===== config.mk =====
export PLATFORM = asap7
export DESIGN_NAME = fpu_request_sequencer
export DESIGN_NICKNAME = d
export VERILOG_FILES = /design/src/rtl/fpu_seq_pkg.sv /design/src/rtl/fpu_addr_walker.sv /design/src/rtl/fpu_request_sequencer.sv
export SDC_FILE = /design/constraint.sdc
export NUM_CORES = 1
export LEC_CHECK = 0
export ABC_AREA = 0
export BUFFER_PORTS_ARGS = -buffer_cell BUFx4_ASAP7_75t_R
export CAP_MARGIN = 15
export CORE_MARGIN = 0.5
export CORE_UTILIZATION = 30
export CORNER = BC
export DETAILED_ROUTE_END_ITERATION = 6
export PLACE_DENSITY = 0.62
export SLEW_MARGIN = 20
export SYNTH_ARGS = -nofsm -noshare
export SYNTH_HDL_FRONTEND = slang
export SYNTH_SLANG_ARGS = --single-unit
export TNS_END_PERCENT = 10

===== constraint.sdc =====
# times in ps, capacitances in fF
create_clock -name clk -period 215 [get_ports clk]
set_input_delay 21.5 -clock clk [delete_from_list [all_inputs] [get_ports clk]]
set_output_delay 21.5 -clock clk [all_outputs]
set_load 0.5 [all_outputs]

===== src/rtl/fpu_seq_pkg.sv =====
// Shared types and width helpers for the FPU request-buffer memory sequencer.
// Imported by the address walker and the sequencer top.
package fpu_seq_pkg;

    localparam int WORD_BYTES = 8;

    typedef enum logic {
        F_IDLE = 1'b0,
        F_RUN  = 1'b1
    } fill_state_t;

    typedef enum logic [1:0] {
        D_IDLE = 2'd0,
        D_READ = 2'd1,
        D_LAST = 2'd2,
        D_SEND = 2'd3
    } drain_state_t;

    function automatic int baddr_bits(input int depth);
        return $clog2(depth);
    endfunction

    // A single column still needs one address bit so the port never collapses to zero width.
    function automatic int caddr_bits(input int cols);
        return (cols > 1) ? $clog2(cols) : 1;
    endfunction

    function automatic int waddr_bits(input int cols);
        return caddr_bits(cols - 2);
    endfunction

endpackage


===== src/rtl/fpu_addr_walker.sv =====
// Column/byte-address counter stepping one 64-bit word at a time.
// The byte address wraps at the end of a column and the column wraps at the end of the bank.
module fpu_addr_walker #(
    parameter int DEPTH = 512,
    parameter int COLS  = 10,
    parameter int ABITS = 9,
    parameter int CBITS = 4
) (
    input  logic             clk,
    input  logic             rst,
    input  logic             step,
    output logic [ABITS-1:0] addr,
    output logic [CBITS-1:0] col,
    output logic             last
);
    import fpu_seq_pkg::*;

    localparam logic [ABITS-1:0] ADDR_END  = ABITS'(DEPTH - WORD_BYTES);
    localparam logic [ABITS-1:0] ADDR_STEP = ABITS'(WORD_BYTES);
    localparam logic [CBITS-1:0] COL_END   = CBITS'(COLS - 1);

    logic [ABITS-1:0] addr_r;
    logic [CBITS-1:0] col_r;

    // Advance the word position on each step, wrapping byte address then column.
    always_ff @(posedge clk or posedge rst) begin
        if (rst) begin
            addr_r <= '0;
            col_r  <= '0;
        end else if (step) begin
            if (addr_r == ADDR_END) begin
                addr_r <= '0;
                col_r  <= (col_r == COL_END) ? '0 : col_r + CBITS'(1);
            end else begin
                addr_r <= addr_r + ADDR_STEP;
            end
        end
    end

    assign addr = addr_r;
    assign col  = col_r;
    assign last = (addr_r == ADDR_END) && (col_r == COL_END);

endmodule


===== src/rtl/fpu_request_sequencer.sv =====
// Memory-side sequencer: fills the idle read bank from the memory read channel and
// drains the finished write bank byte by byte into packed 64-bit memory writes.
module fpu_request_sequencer
    import fpu_seq_pkg::*;
#(
    parameter  int BUFFER_DEPTH = 512,
    parameter  int COL_WIDTH    = 10,
    localparam int BADDR_BITS   = baddr_bits(BUFFER_DEPTH),
    localparam int CADDR_BITS   = caddr_bits(COL_WIDTH),
    localparam int WADDR_BITS   = waddr_bits(COL_WIDTH)
) (
    input  logic                             clk,
    input  logic                             rst,
    input  logic                             fill_start,
    input  logic                             drain_start,
    input  logic [63:0]                      mem_rdata,
    input  logic                             mem_rvalid,
    output logic                             mem_rready,
    output logic [63:0]                      mem_wdata,
    output logic                             mem_wvalid,
    input  logic                             mem_wready,
    output logic [BADDR_BITS+CADDR_BITS-1:0] request_write_address,
    output logic                             wr_en_rd_buffer,
    output logic                             rd_buffer_sel,
    output logic [BADDR_BITS+WADDR_BITS-1:0] request_read_address,
    input  logic [7:0]                       request_data_out,
    output logic                             wr_buffer_sel,
    output logic                             fill_busy,
    output logic                             drain_busy,
    output logic                             fill_done,
    output logic                             drain_done
);

    localparam int RADDR_BITS = BADDR_BITS + WADDR_BITS;

    fill_state_t                        fill_state_r;
    logic                               mem_rready_r;
    logic                               wr_en_r;
    logic [BADDR_BITS+CADDR_BITS-1:0]   wr_addr_r;
    logic                               rd_sel_r;
    logic                               fill_busy_r;
    logic                               fill_done_r;
    logic                               fill_last_r;

    drain_state_t                       drain_state_r;
    logic [2:0]                         byte_k_r;
    logic [RADDR_BITS-1:0]              rd_addr_r;
    logic [63:0]                        pack_r;
    logic                               mem_wvalid_r;
    logic                               wr_sel_r;
    logic                               drain_busy_r;
    logic                               drain_done_r;
    logic                               drain_last_r;

    logic                               fill_accept_s;
    logic [BADDR_BITS-1:0]              fill_addr_s;
    logic [CADDR_BITS-1:0]              fill_col_s;
    logic                               fill_walk_last_s;
    logic                               drain_step_s;
    logic [BADDR_BITS-1:0]              drain_addr_s;
    logic [WADDR_BITS-1:0]              drain_col_s;
    logic                               drain_walk_last_s;

    assign fill_accept_s = (fill_state_r == F_RUN) && mem_rready_r && mem_rvalid;
    assign drain_step_s  = (drain_state_r == D_READ) && (byte_k_r == 3'd7);

    fpu_addr_walker #(
        .DEPTH (BUFFER_DEPTH),
        .COLS  (COL_WIDTH),
        .ABITS (BADDR_BITS),
        .CBITS (CADDR_BITS)
    ) u_fill_walker (
        .clk  (clk),
        .rst  (rst),
        .step (fill_accept_s),
        .addr (fill_addr_s),
        .col  (fill_col_s),
        .last (fill_walk_last_s)
    );

    fpu_addr_walker #(
        .DEPTH (BUFFER_DEPTH),
        .COLS  (COL_WIDTH - 2),
        .ABITS (BADDR_BITS),
        .CBITS (WADDR_BITS)
    ) u_drain_walker (
        .clk  (clk),
        .rst  (rst),
        .step (drain_step_s),
        .addr (drain_addr_s),
        .col  (drain_col_s),
        .last (drain_walk_last_s)
    );

    // Fill engine: accept words, issue one bank write per word, flip the read bank when full.
    always_ff @(posedge clk or posedge rst) begin
        if (rst) begin
            fill_state_r <= F_IDLE;
            mem_rready_r <= 1'b0;
            wr_en_r      <= 1'b0;
            wr_addr_r    <= '0;
            rd_sel_r     <= 1'b0;
            fill_busy_r  <= 1'b0;
            fill_done_r  <= 1'b0;
            fill_last_r  <= 1'b0;
        end else begin
            wr_en_r     <= 1'b0;
            fill_done_r <= 1'b0;
            case (fill_state_r)
                F_IDLE: begin
                    if (fill_start) begin
                        fill_state_r <= F_RUN;
                        mem_rready_r <= 1'b1;
                        fill_busy_r  <= 1'b1;
                    end
                end
                F_RUN: begin
                    if (fill_last_r) begin
                        fill_state_r <= F_IDLE;
                        fill_busy_r  <= 1'b0;
                        fill_done_r  <= 1'b1;
                        rd_sel_r     <= ~rd_sel_r;
                        fill_last_r  <= 1'b0;
                    end else if (fill_accept_s) begin
                        wr_en_r   <= 1'b1;
                        wr_addr_r <= {fill_col_s, fill_addr_s};
                        // Stop accepting as soon as the final word is in hand.
                        if (fill_walk_last_s) begin
                            fill_last_r  <= 1'b1;
                            mem_rready_r <= 1'b0;
                        end
                    end
                end
                default: begin
                    fill_state_r <= F_IDLE;
                    mem_rready_r <= 1'b0;
                    fill_busy_r  <= 1'b0;
                end
            endcase
        end
    end

    // Drain engine: read 8 bytes, pack them little-endian, hold the word until accepted.
    always_ff @(posedge clk or posedge rst) begin
        if (rst) begin
            drain_state_r <= D_IDLE;
            byte_k_r      <= 3'd0;
            rd_addr_r     <= '0;
            pack_r        <= 64'd0;
            mem_wvalid_r  <= 1'b0;
            wr_sel_r      <= 1'b0;
            drain_busy_r  <= 1'b0;
            drain_done_r  <= 1'b0;
            drain_last_r  <= 1'b0;
        end else begin
            drain_done_r <= 1'b0;
            case (drain_state_r)
                D_IDLE: begin
                    if (drain_start) begin
                        drain_state_r <= D_READ;
                        wr_sel_r      <= ~wr_sel_r;
                        drain_busy_r  <= 1'b1;
                        byte_k_r      <= 3'd0;
                        rd_addr_r     <= {drain_col_s, drain_addr_s};
                    end
                end
                D_READ: begin
                    // Byte data lags its address by one cycle, so nothing arrives on lane 0's issue cycle.
                    if (byte_k_r != 3'd0) begin
                        pack_r <= {request_data_out, pack_r[63:8]};
                    end
                    if (byte_k_r == 3'd7) begin
                        drain_state_r <= D_LAST;
                        drain_last_r  <= drain_walk_last_s;
                    end else begin
                        byte_k_r  <= byte_k_r + 3'd1;
                        rd_addr_r <= {rd_addr_r[RADDR_BITS-1:3], byte_k_r + 3'd1};
                    end
                end
                D_LAST: begin
                    pack_r        <= {request_data_out, pack_r[63:8]};
                    mem_wvalid_r  <= 1'b1;
                    drain_state_r <= D_SEND;
                end
                D_SEND: begin
                    if (mem_wready) begin
                        mem_wvalid_r <= 1'b0;
                        if (drain_last_r) begin
                            drain_state_r <= D_IDLE;
                            drain_busy_r  <= 1'b0;
                            drain_done_r  <= 1'b1;
                            drain_last_r  <= 1'b0;
                        end else begin
                            drain_state_r <= D_READ;
                            byte_k_r      <= 3'd0;
                            rd_addr_r     <= {drain_col_s, drain_addr_s};
                        end
                    end
                end
                default: begin
                    drain_state_r <= D_IDLE;
                    mem_wvalid_r  <= 1'b0;
                    drain_busy_r  <= 1'b0;
                end
            endcase
        end
    end

    assign mem_rready            = mem_rready_r;
    assign mem_wdata             = pack_r;
    assign mem_wvalid            = mem_wvalid_r;
    assign request_write_address = wr_addr_r;
    assign wr_en_rd_buffer       = wr_en_r;
    assign rd_buffer_sel         = rd_sel_r;
    assign request_read_address  = rd_addr_r;
    assign wr_buffer_sel         = wr_sel_r;
    assign fill_busy             = fill_busy_r;
    assign drain_busy            = drain_busy_r;
    assign fill_done             = fill_done_r;
    assign drain_done            = drain_done_r;

endmodule


==> run_results.csv, run 1 <==
group,metric,value,unit
timing,maxSlewHeadroom,57.9,%
route,dr.pass1.iters,4,
place,gp_congestion,0.516,
clock_network,cts_buffer_depth,2,
timing,tns,0,ps
global_routing,grt_pass1_wl,2580,µm
floorplan,dieArea,299,µm²
hold_path,hold_path_class,"input pin to flop",
route,m3_length,792,µm
floorplan,coreArea,262,µm²
logic_synthesis,syn_inst,524,
floorplan,io_pins,176,
hold_path,worstHoldStart,"request_data_out[3]",
final_layout,register_area,45.9,µm²
global_routing,grt_max_degree,65,
logic_synthesis,synth.area.top_cells,"DFFASRHQNx1 58%, OA21x2 10%, AO21x1 7.8%, INVx1 5.8%, BUFx2 2.7%",
worst_setup_path,critPathArrivalTime,256,ps
floorplan,die_h,17.3,µm
worst_setup_path,crit_top_cell,"OR4x1",
timing,drv_slew,0,
worst_setup_path,start_kind,"flop",
clock_network,clk_pin_slew,11,ps
timing,setup_viol,0,
clock_network,cts_buffers,17,
global_routing,gr-usage-all-layers,6.75,%
final_layout,syn2layout_area_growth,35.2,%
outcome,status,"completed",
worst_setup_path,crit_chain,"BUFx3, OR4x1, OR2x2, OR4x1, XOR2x2",
route,routedWlPerCell,1.71,µm
timing,grt_setup_unrepaired,"no",
timing,period_needed,209,ps
logic_synthesis,yosysMostFrequentCell,"DFFASRHQNx1",
timing,period_share,97.3,%
timing,setup_ws,5.79,ps
route,drc_errors,0,
logic_synthesis,seq_area_frac_synth,57.6,%
worst_setup_path,crit_path_start,"byte_k_r[2]",
worst_setup_path,slowest_delay,52,ps
route,vias,5601,
route,dr.first_iter.drc_count,103,
clock_network,htreeDepth,4,
global_routing,grt_pass1_vias,5250,
floorplan,fp.dieW,17.3,µm
final_layout,nets,875,
timing,finalHoldViolations,0,
timing,fin_skew,5.18,ps
worst_setup_path,end_kind,"flop",
place,port_buffers,108,
worst_setup_path,critPathSlowestCell,"DFFASRHQNx1",
floorplan,rows,60,
worst_setup_path,cp_top_family,"simple AND/OR/NAND/NOR gates",
route,via_per_inst,6.02,
clock_network,cts_tree,"built",
worst_setup_path,reg2reg_from,"byte_k_r[2]",
final_layout,multi_input_area,26.3,µm²
logic_synthesis,synth_cell_types,25,
clock_network,clk_latency,64,ps
clock_network,cts_root_buffer,"BUFx4",
power_and_ir_drop,power_density,49200,nW/µm²
final_layout,drive_gt1_share,38.1,%
route,m4_length,113,µm
route,ant_nets,0,
floorplan,start_util,30.3,%
logic_synthesis,synth_seq_cells,121,
logic_synthesis,synth_flop_cell,"DFFASRHQNx1",
final_layout,diodes,0,
worst_setup_path,cp_num_buf_inv,1,
timing,tightest_slew,135,ps
logic_synthesis,synth_warnings,1,
logic_synthesis,netlist_area,79.6,µm²
worst_setup_path,path_class,"flop to flop",
place,hpwl,1100,µm
logic_synthesis,avgSynthCellArea,0.152,µm²
worst_setup_path,worstPathMaxFanout,12,
place,dp_slack,21.8,ps
logic_synthesis,synth_async_sr_flop_share,100,%
logic_synthesis,yosysTopAreaCell,"DFFASRHQNx1",
power_and_ir_drop,ir_drop,12.3,mV
logic_synthesis,ys_top_cells_by_count,"121 x DFFASRHQNx1, 106 x INVx1, 78 x OA21x2, 71 x AO21x1, 30 x BUFx2",
worst_setup_path,critical_path_required,261,ps
power_and_ir_drop,p_leak,55.1,nW
timing,fmax,4.78,GHz
route,routed_wl,1590,µm
route,wirelength_m2,640,µm
job,cap_violations,0,
logic_synthesis,yosysTopAreaCellShare,57.6,%
global_routing,grt_overflow,0,
final_layout,n_fill_cell,1347,
clock_network,cts.sinks,121,
==> area by class of cell <==
cell class	instances	share of cell area, %
tie cells	124	5.04
repair buffers	168	15.2
multi-input cells	259	24.5
clock buffers	22	4.01
clock inverters	10	1.08
flip-flops and latches	121	42.6
well taps	120	3.25
inverters	106	4.34
==> path summary, 6_finish.rpt <==
path | cells after the start | slack [ps] | to
worst max-delay path | 5 | 6 | u_drain_walker.addr[6]
worst min-delay path | 4 | 4 | mem_wdata[59]
worst max register to register | 5 | 6 | u_drain_walker.addr[6]
worst min register to register | 1 | 40 | request_read_address[0]
max in group asynchronous | 5 | 137 | u_drain_walker.col[0]
min in group asynchronous | 4 | 5 | mem_wdata[56]
==> placed cells by master (no fill, tap or decap), types with 2 or more instances in the layout <==
cell | netlist | final
XOR2x2 | 11 | 11
BUFx4 | 0 | 109
INVx5 | 0 | 6
NAND2x2 | 0 | 2
AND2x2 | 9 | 9
OR5x1 | 3 | 3
BUFx3 | 4 | 22
TIEHIx1 | 1 | 121
OR2x2 | 4 | 4
TIELOx1 | 1 | 3
OA21x2 | 78 | 78
NAND2x1 | 17 | 15
INVx1 | 106 | 105
OR4x1 | 10 | 10
AND4x1 | 2 | 2
BUFx6f | 2 | 5
AO21x1 | 71 | 71
BUFx2 | 30 | 33
OAI21x1 | 11 | 11
XNOR2x2 | 3 | 3
AND3x1 | 12 | 12
DFFASRHQNx1 | 121 | 121
BUFx10 | 0 | 16
OAI22x1 | 10 | 10
INVx3 | 0 | 3
OR3x1 | 14 | 13
BUFx12 | 0 | 3
==> stage by stage <==
stage                     hold slack, ps  power, W  util [%]  instances  area [µm²]
after global placement              38.2   0.00425      37.8        863        99.3
after global routing                1.76   0.00550      41.0        930         108
after detailed placement            38.8   0.00427      37.8        863        99.3
after CTS                         0.0827   0.00529      40.7        922         107
final                               4.11   0.00530      41.0        930         108
after floorplan                     24.4   0.00351         -        646        84.9
==> cell families after synthesis <==
| group | share of synthesized area [%] |
|---|---|
| AOI/OAI and AO/OA | 21.4 |
| xor gates and xnor gates | 3.04 |
| buffers and inverters | 9.38 |
| DFF | 57.6 |
| other | 0.110 |
| and+or+nand+nor | 8.44 |
==> repair_timing <==
| action | in CTS | in global routing |
|---|---|---|
| setup buffers | 0 | 3 |
| hold endpoints to repair | 56 | 5 |
| setup endpoints to repair | 0 | 29 |
| gates resized for setup | 0 | 5 |
| hold buffers | 27 | 5 |
==> worst min-delay path: stages <==
cell and delay [ps]:
BUFx2 10, BUFx4 17, BUFx2 13, AO21x1 14
==> sequential cells by signal, indices dropped and copies added (netlist names) <==
| signal | count |
|---|---|
| drain_busy | 1 |
| drain_done | 1 |
| mem_wdata | 64 |
| wr_buffer_sel | 1 |
| rd_buffer_sel | 1 |
| drain_state_r | 2 |
| request_read_address | 11 |
| fill_busy | 1 |
| u_drain_walker.col | 3 |
| fill_last_r | 1 |
| fill_done | 1 |
| mem_wvalid | 1 |
| wr_en_rd_buffer | 1 |
| u_drain_walker.addr | 6 |
| u_fill_walker.addr | 6 |
| fill_state_r | 1 |
| mem_rready | 1 |
| request_write_address | 10 |
| u_fill_walker.col | 4 |
| byte_k_r | 3 |
| drain_last_r | 1 |
==> power by group <==
part	leakage, nW	total (W)	internal, W	switching [W]
logic	35.8	0.00271	0.00154	0.00117
clock network	4.83	0.000987	0.000591	0.000396
registers	14.5	0.00160	0.00143	0.000171
total	55.1	0.00530	0.00356	0.00174
==> layer usage <==
| metal | GRT usage (%) | part of all wire (%) |
|---|---|---|
| M2 | 15.7 | 40 |
| M3 | 12.9 | 50 |
| M4 | 2.56 | 7.1 |
| M5 | 2.14 | 3.0 |
| M6 | 0 | 0 |
| M7 | 0 | 0 |
(Power assumes the default switching activity.)
==> run 2: changes to the inputs <==
--- a/config.mk
+++ b/config.mk
@@ -11,8 +11,8 @@
 export CORE_MARGIN = 0.5
 export CORE_UTILIZATION = 30
 export CORNER = BC
+export CTS_CLUSTER_SIZE = 20
 export DETAILED_ROUTE_END_ITERATION = 6
-export PLACE_DENSITY = 0.62
 export SLEW_MARGIN = 20
 export SYNTH_ARGS = -nofsm -noshare
 export SYNTH_HDL_FRONTEND = slang
==> run_results.csv, run 2 (synthesis gave the netlist of run 1 again) <==
group,metric,value,unit
clock_network,clk_latency,61,ps
worst_setup_path,crit_path_start,"drain_state_r[1]",
place,dp_cells,865,
worst_setup_path,path_class,"flop to flop",
global_routing,grt_max_degree,52,
place,place_area,99.5,µm²
clock_network,clk_pin_slew,11,ps
final_layout,n_fill_cell,1354,
floorplan,fp.dieW,17.3,µm
timing,tns,0,ps
route,dr.pass1.iters,3,
floorplan,coreArea,262,µm²
power_and_ir_drop,power,0.00527,W
worst_setup_path,critical_path_required,271,ps
worst_setup_path,slowest_delay,43,ps
power_and_ir_drop,clkPwrFrac,18.5,%
clock_network,cts_tree,"built",
final_layout,multi_input_area,26.3,µm²
timing,maxSlewHeadroom,66.1,%
worst_setup_path,critPathSlowestCell,"DFFASRHQNx1",
timing,grt_setup_unrepaired,"no",
clock_network,cts_setup_buffers,0,
worst_setup_path,cp_top_family,"simple AND/OR/NAND/NOR gates",
power_and_ir_drop,p_leak,54.7,nW
global_routing,grt_overflow,0,
global_routing,use_m3,12.5,%
timing,tightest_slew,108,ps
clock_network,cts_buffers,17,
route,drc_errors,0,
power_and_ir_drop,ir_drop,12.5,mV
power_and_ir_drop,p_switching,0.00171,W
timing,fmax,4.66,GHz
timing,drv_slew,0,
power_and_ir_drop,power_frac_comb,51.3,%
final_layout,layout_common_cells,"121 x DFFASRHQNx1, 121 x TIEHIx1, 109 x BUFx4, 105 x INVx1, 78 x OA21x2",
final_layout,nets,874,
power_and_ir_drop,pwr-share-seq,30.2,%
global_routing,grt_pass1_wl,2520,µm
floorplan,dieArea,299,µm²
floorplan,io_pins,176,
route,routed_wl,1560,µm
route,via_per_inst,6.00,
power_and_ir_drop,power_density,49200,nW/µm²
floorplan,rows,60,
worst_setup_path,crit-reg2reg-capture,"mem_wdata[62]",
route,routedWlPerCell,1.68,µm
final_layout,drive_gt1_share,37.9,%
clock_network,cts_root_buffer,"BUFx4",
power_and_ir_drop,p_int,0.00356,W
place,port_buffers,108,
hold_path,hold_path_class,"input pin to async pin",
global_routing,grt.busiest_layer,"M2",
worst_setup_path,start_kind,"flop",
floorplan,start_util,30.3,%
worst_setup_path,reg2reg_from,"drain_state_r[1]",
route,vias,5570,
route,dr.first_iter.drc_count,113,
global_routing,gr-usage-all-layers,6.61,%
timing,fin_skew,3.57,ps
floorplan,die_h,17.3,µm
job,cap_violations,0,
clock_network,cts.sinks,121,
worst_setup_path,crit_chain,"INVx1, OR3x1, BUFx6f, AND3x1, AO21x1, BUFx2",
clock_network,cts_buffer_depth,2,
place,gp_congestion,0.520,
worst_setup_path,ff2ff_path_depth,6,
final_layout,stdcell_area,107,µm²
timing,period_share,99.8,%
worst_setup_path,end_kind,"flop",
clock_network,htreeDepth,4,
global_routing,use_m2,15.8,%
worst_setup_path,rrSetupSlack,0.4,ps
final_layout,register_area,45.9,µm²
global_routing,use_m4,2.39,%
clock_network,cts-resized-gates,0,
clock_network,cts_hold_buf,32,
timing,period_needed,215,ps
final_layout,syn2layout_area_growth,34.5,%
outcome,status,"completed",
global_routing,grt_pass1_vias,5078,
timing,finalHoldViolations,0,
worst_setup_path,critPathArrivalTime,270,ps
worst_setup_path,cp_num_buf_inv,3,
final_layout,largest_reg_flops,64,
power_and_ir_drop,power.share.switching,32.4,%
final_layout,diodes,0,
place,hpwl,1100,µm
worst_setup_path,worstPathMaxFanout,51,
timing,setup_viol,0,
final_layout,final_cells,929,
route,ant_nets,0,
run 2: changes by cell type in the layout (fill, tap and decap cells not counted), sizes merged:
cell     delta
BUF         +1
CKINVDC     -1
INV         -1
run 2: worst max-delay path by stage:
| stage | endpoint | slack (ps) | cells after the start |
|---|---|---|---|
| 3_5_place_dp | u_drain_walker.col[2] | 21 | 4 |
| 3_3_place_gp | u_drain_walker.col[2] | 22 | 4 |
| 2_1_floorplan | u_drain_walker.addr[6] | 24 | 6 |
| 6_report | mem_wdata[62] | 0.4 | 6 |
| 4_1_cts | mem_wdata[56] | 17 | 6 |
| 5_1_grt | mem_wdata[62] | 0.7 | 6 |
run 2: power groups by stage:
stage          combinational, W  clock, W  sequential [W]
2_1_floorplan           0.00190         0         0.00161
3_3_place_gp            0.00265         0         0.00161
3_5_place_dp            0.00266         0         0.00161
4_1_cts                 0.00273  0.000986         0.00159
5_1_grt                 0.00284   0.00102         0.00161
6_report                0.00270  0.000975         0.00159
run 2: tightest hold or removal path, cell delays in order:
cell and delay [ps]:
BUFx2 10, BUFx4 17, BUFx2 14, INVx3 28
run 2: final cells by class:
class                      instances  share of cell area [%]
inverter                         106                    4.36
clock inverter                     8                   0.667
sequential                       121                    42.9
timing repair buffer             167                    15.0
multi-input combinational        259                    24.6
tap                              120                    3.27
tie                              124                    5.07
clock buffer                      24                    4.21
run 2: stage by stage:
stage                     utilization (%)  hold slack, ps  setup WS (ps)
after floorplan                         -            24.4           24.5
after global placement               37.9            38.3           22.5
after global routing                 40.8           0.753          0.712
final                                40.8            2.36          0.354
after detailed placement             37.9            38.5           21.3
after CTS                            40.8            1.99           17.2
run 2: per-layer routing:
layer,vias up,wire length [µm]
M6,0,0
M3,256,757
M7,-,0
M5,0,41
M2,3146,649
M4,69,115
M1,2099,-
==> run 3: changes to the inputs <==
==> constraint.sdc (replaced) <==
# times in ps, capacitances in fF
create_clock -name clk -period 211 [get_ports clk]
set_input_delay 21.1 -clock clk [delete_from_list [all_inputs] [get_ports clk]]
set_output_delay 21.1 -clock clk [all_outputs]
set_load 0.5 [all_outputs]
==> run_results.csv, run 3 (synthesis gave the netlist of run 1 again) <==
group,metric,value,unit
floorplan,rows,60,
power_and_ir_drop,p_leak,55.6,nW
hold_path,hold_path_class,"input pin to flop",
clock_network,cts_buffers,17,
floorplan,dieArea,299,µm²
route,dr.pass1.iters,3,
route,routed_wl,1590,µm
route,ant_nets,0,
clock_network,cts_root_buffer,"BUFx4",
timing,tightest_slew,108,ps
final_layout,nets,882,
worst_setup_path,worstPathMaxFanout,51,
power_and_ir_drop,ir_drop,13.8,mV
final_layout,diodes,0,
global_routing,grt_pass1_wl,2530,µm
timing,maxSlewHeadroom,66.3,%
timing,grt_setup_unrepaired,"no",
final_layout,drive_gt1_share,38.7,%
clock_network,htreeDepth,4,
worst_setup_path,critical_path_required,269,ps
floorplan,coreArea,262,µm²
floorplan,io_pins,176,
timing,drv_slew,0,
outcome,status,"completed",
worst_setup_path,path_class,"flop to flop",
clock_network,cts.sinks,121,
route,routedWlPerCell,1.69,µm
route,dr.first_iter.drc_count,95,
timing,period_needed,207,ps
worst_setup_path,cp_num_buf_inv,2,
global_routing,grt_pass1_vias,5169,
worst_setup_path,end_kind,"flop",
worst_setup_path,slowest_delay,52,ps
timing,tns,0,ps
timing,hold_ws,6.99,ps
clock_network,clk_latency,65,ps
timing,finalHoldViolations,0,
timing,setup_viol,0,
clock_network,clk_pin_slew,12,ps
worst_setup_path,critPathArrivalTime,265,ps
route,vias,5590,
place,place_area,99.8,µm²
final_layout,stdcell_area,108,µm²
worst_setup_path,crit_chain,"AND3x1, OR3x2, BUFx10, AND3x1, AO21x1, BUFx2",
global_routing,grt_max_degree,52,
final_layout,largest_reg_flops,64,
worst_setup_path,start_kind,"flop",
floorplan,start_util,30.3,%
timing,period_share,98.1,%
final_layout,syn2layout_area_growth,35.7,%
worst_setup_path,crit_top_cell,"AND3x1",
floorplan,die_h,17.3,µm
clock_network,cts_tree,"built",
final_layout,layout_common_cells,"121 x DFFASRHQNx1, 121 x TIEHIx1, 109 x BUFx4, 105 x INVx1, 78 x OA21x2",
final_layout,final_util,41.2,%
clock_network,cts_buffer_depth,2,
worst_setup_path,cp_top_family,"simple AND/OR/NAND/NOR gates",
global_routing,gr-usage-all-layers,6.65,%
timing,fin_skew,6.91,ps
worst_setup_path,critPathSlowestCell,"DFFASRHQNx1",
final_layout,n_fill_cell,1331,
power_and_ir_drop,power_density,49800,nW/µm²
place,hpwl,1140,µm
route,drc_errors,0,
timing,fmax,4.83,GHz
route,via_per_inst,5.97,
global_routing,grt_overflow,0,
floorplan,fp.dieW,17.3,µm
place,gp_congestion,0.528,
place,port_buffers,108,
job,cap_violations,0,
[run 3: cell types whose count changed in the layout (fill, tap and decap cells not counted)]
cell / change
CKINVDCx5p33: +1
INVx5: +1
OR3x1: -1
BUFx10: +1
BUFx8: -1
BUFx3: +5
OR3x2: +1
INVx4: +1
[run 3: timing repair]
| item | in CTS | in global routing |
|---|---|---|
| resized for setup | 0 | 3 |
| hold buffers | 27 | 7 |
| setup endpoints to repair | 0 | 3 |
| setup buffers | 0 | 3 |
| endpoints found under the hold margin | 48 | 7 |
[run 3: metrics by stage]
step                      cells  power, W  worst slack, ps
after global routing        937   0.00558             2.07
after floorplan             646   0.00358             20.5
final                       937   0.00538             4.02
after CTS                   927   0.00540             7.57
after global placement      868   0.00435             20.3
after detailed placement    868   0.00437             20.0
[run 3: power by group]
group / switching [W] / leakage, nW / internal, W / total (W)
clock network: 0.000406 / 4.75 / 0.000587 / 0.000992
registers: 0.000168 / 14.5 / 0.00145 / 0.00162
logic: 0.00119 / 36.4 / 0.00158 / 0.00277
[run 3: layout make-up]
type	count	area [µm²]	share of cell area (%)
multi-input cells	259	26.3	24.3
clock inverters	11	1.22	1.13
clock buffers	21	4.18	3.87
repair buffers	175	16.9	15.6
inverters	106	4.67	4.32
flip-flops and latches	121	45.9	42.5
tie cells	124	5.42	5.02
well taps	120	3.50	3.24
[run 3: final timing paths]
kind / startpoint / to / slack, ps / depth (start not counted)
max in group asynchronous: rst / mem_wdata[15] / 111 / 6
setup / recovery: byte_k_r[2] / mem_wdata[60] / 4 / 6
hold / removal: mem_rvalid / u_fill_walker.addr[3] / 7 / 5
min in group asynchronous: rst / rd_buffer_sel / 12 / 5
hold reg to reg: request_read_address[1] / request_read_address[1] / 39 / 1
setup reg to reg: byte_k_r[2] / mem_wdata[60] / 4 / 6
[run 3: routing by layer]
| metal | global-route usage, % | vias to the layer above | routed length, µm |
|---|---|---|---|
| M1 | - | 2114 | - |
| M2 | 15.2 | 3139 | 621 |
| M3 | 13.0 | 271 | 798 |
| M4 | 2.66 | 66 | 124 |
| M5 | 1.86 | 0 | 41 |
| M6 | 0 | 0 | 0 |
| M7 | 0 | - | 0 |
[run 3: tightest hold or removal path, cell delays in order]
cell and delay (ps):
BUFx2 10, BUFx4 18, INVx1 12, OAI21x1 7, AND2x2 14
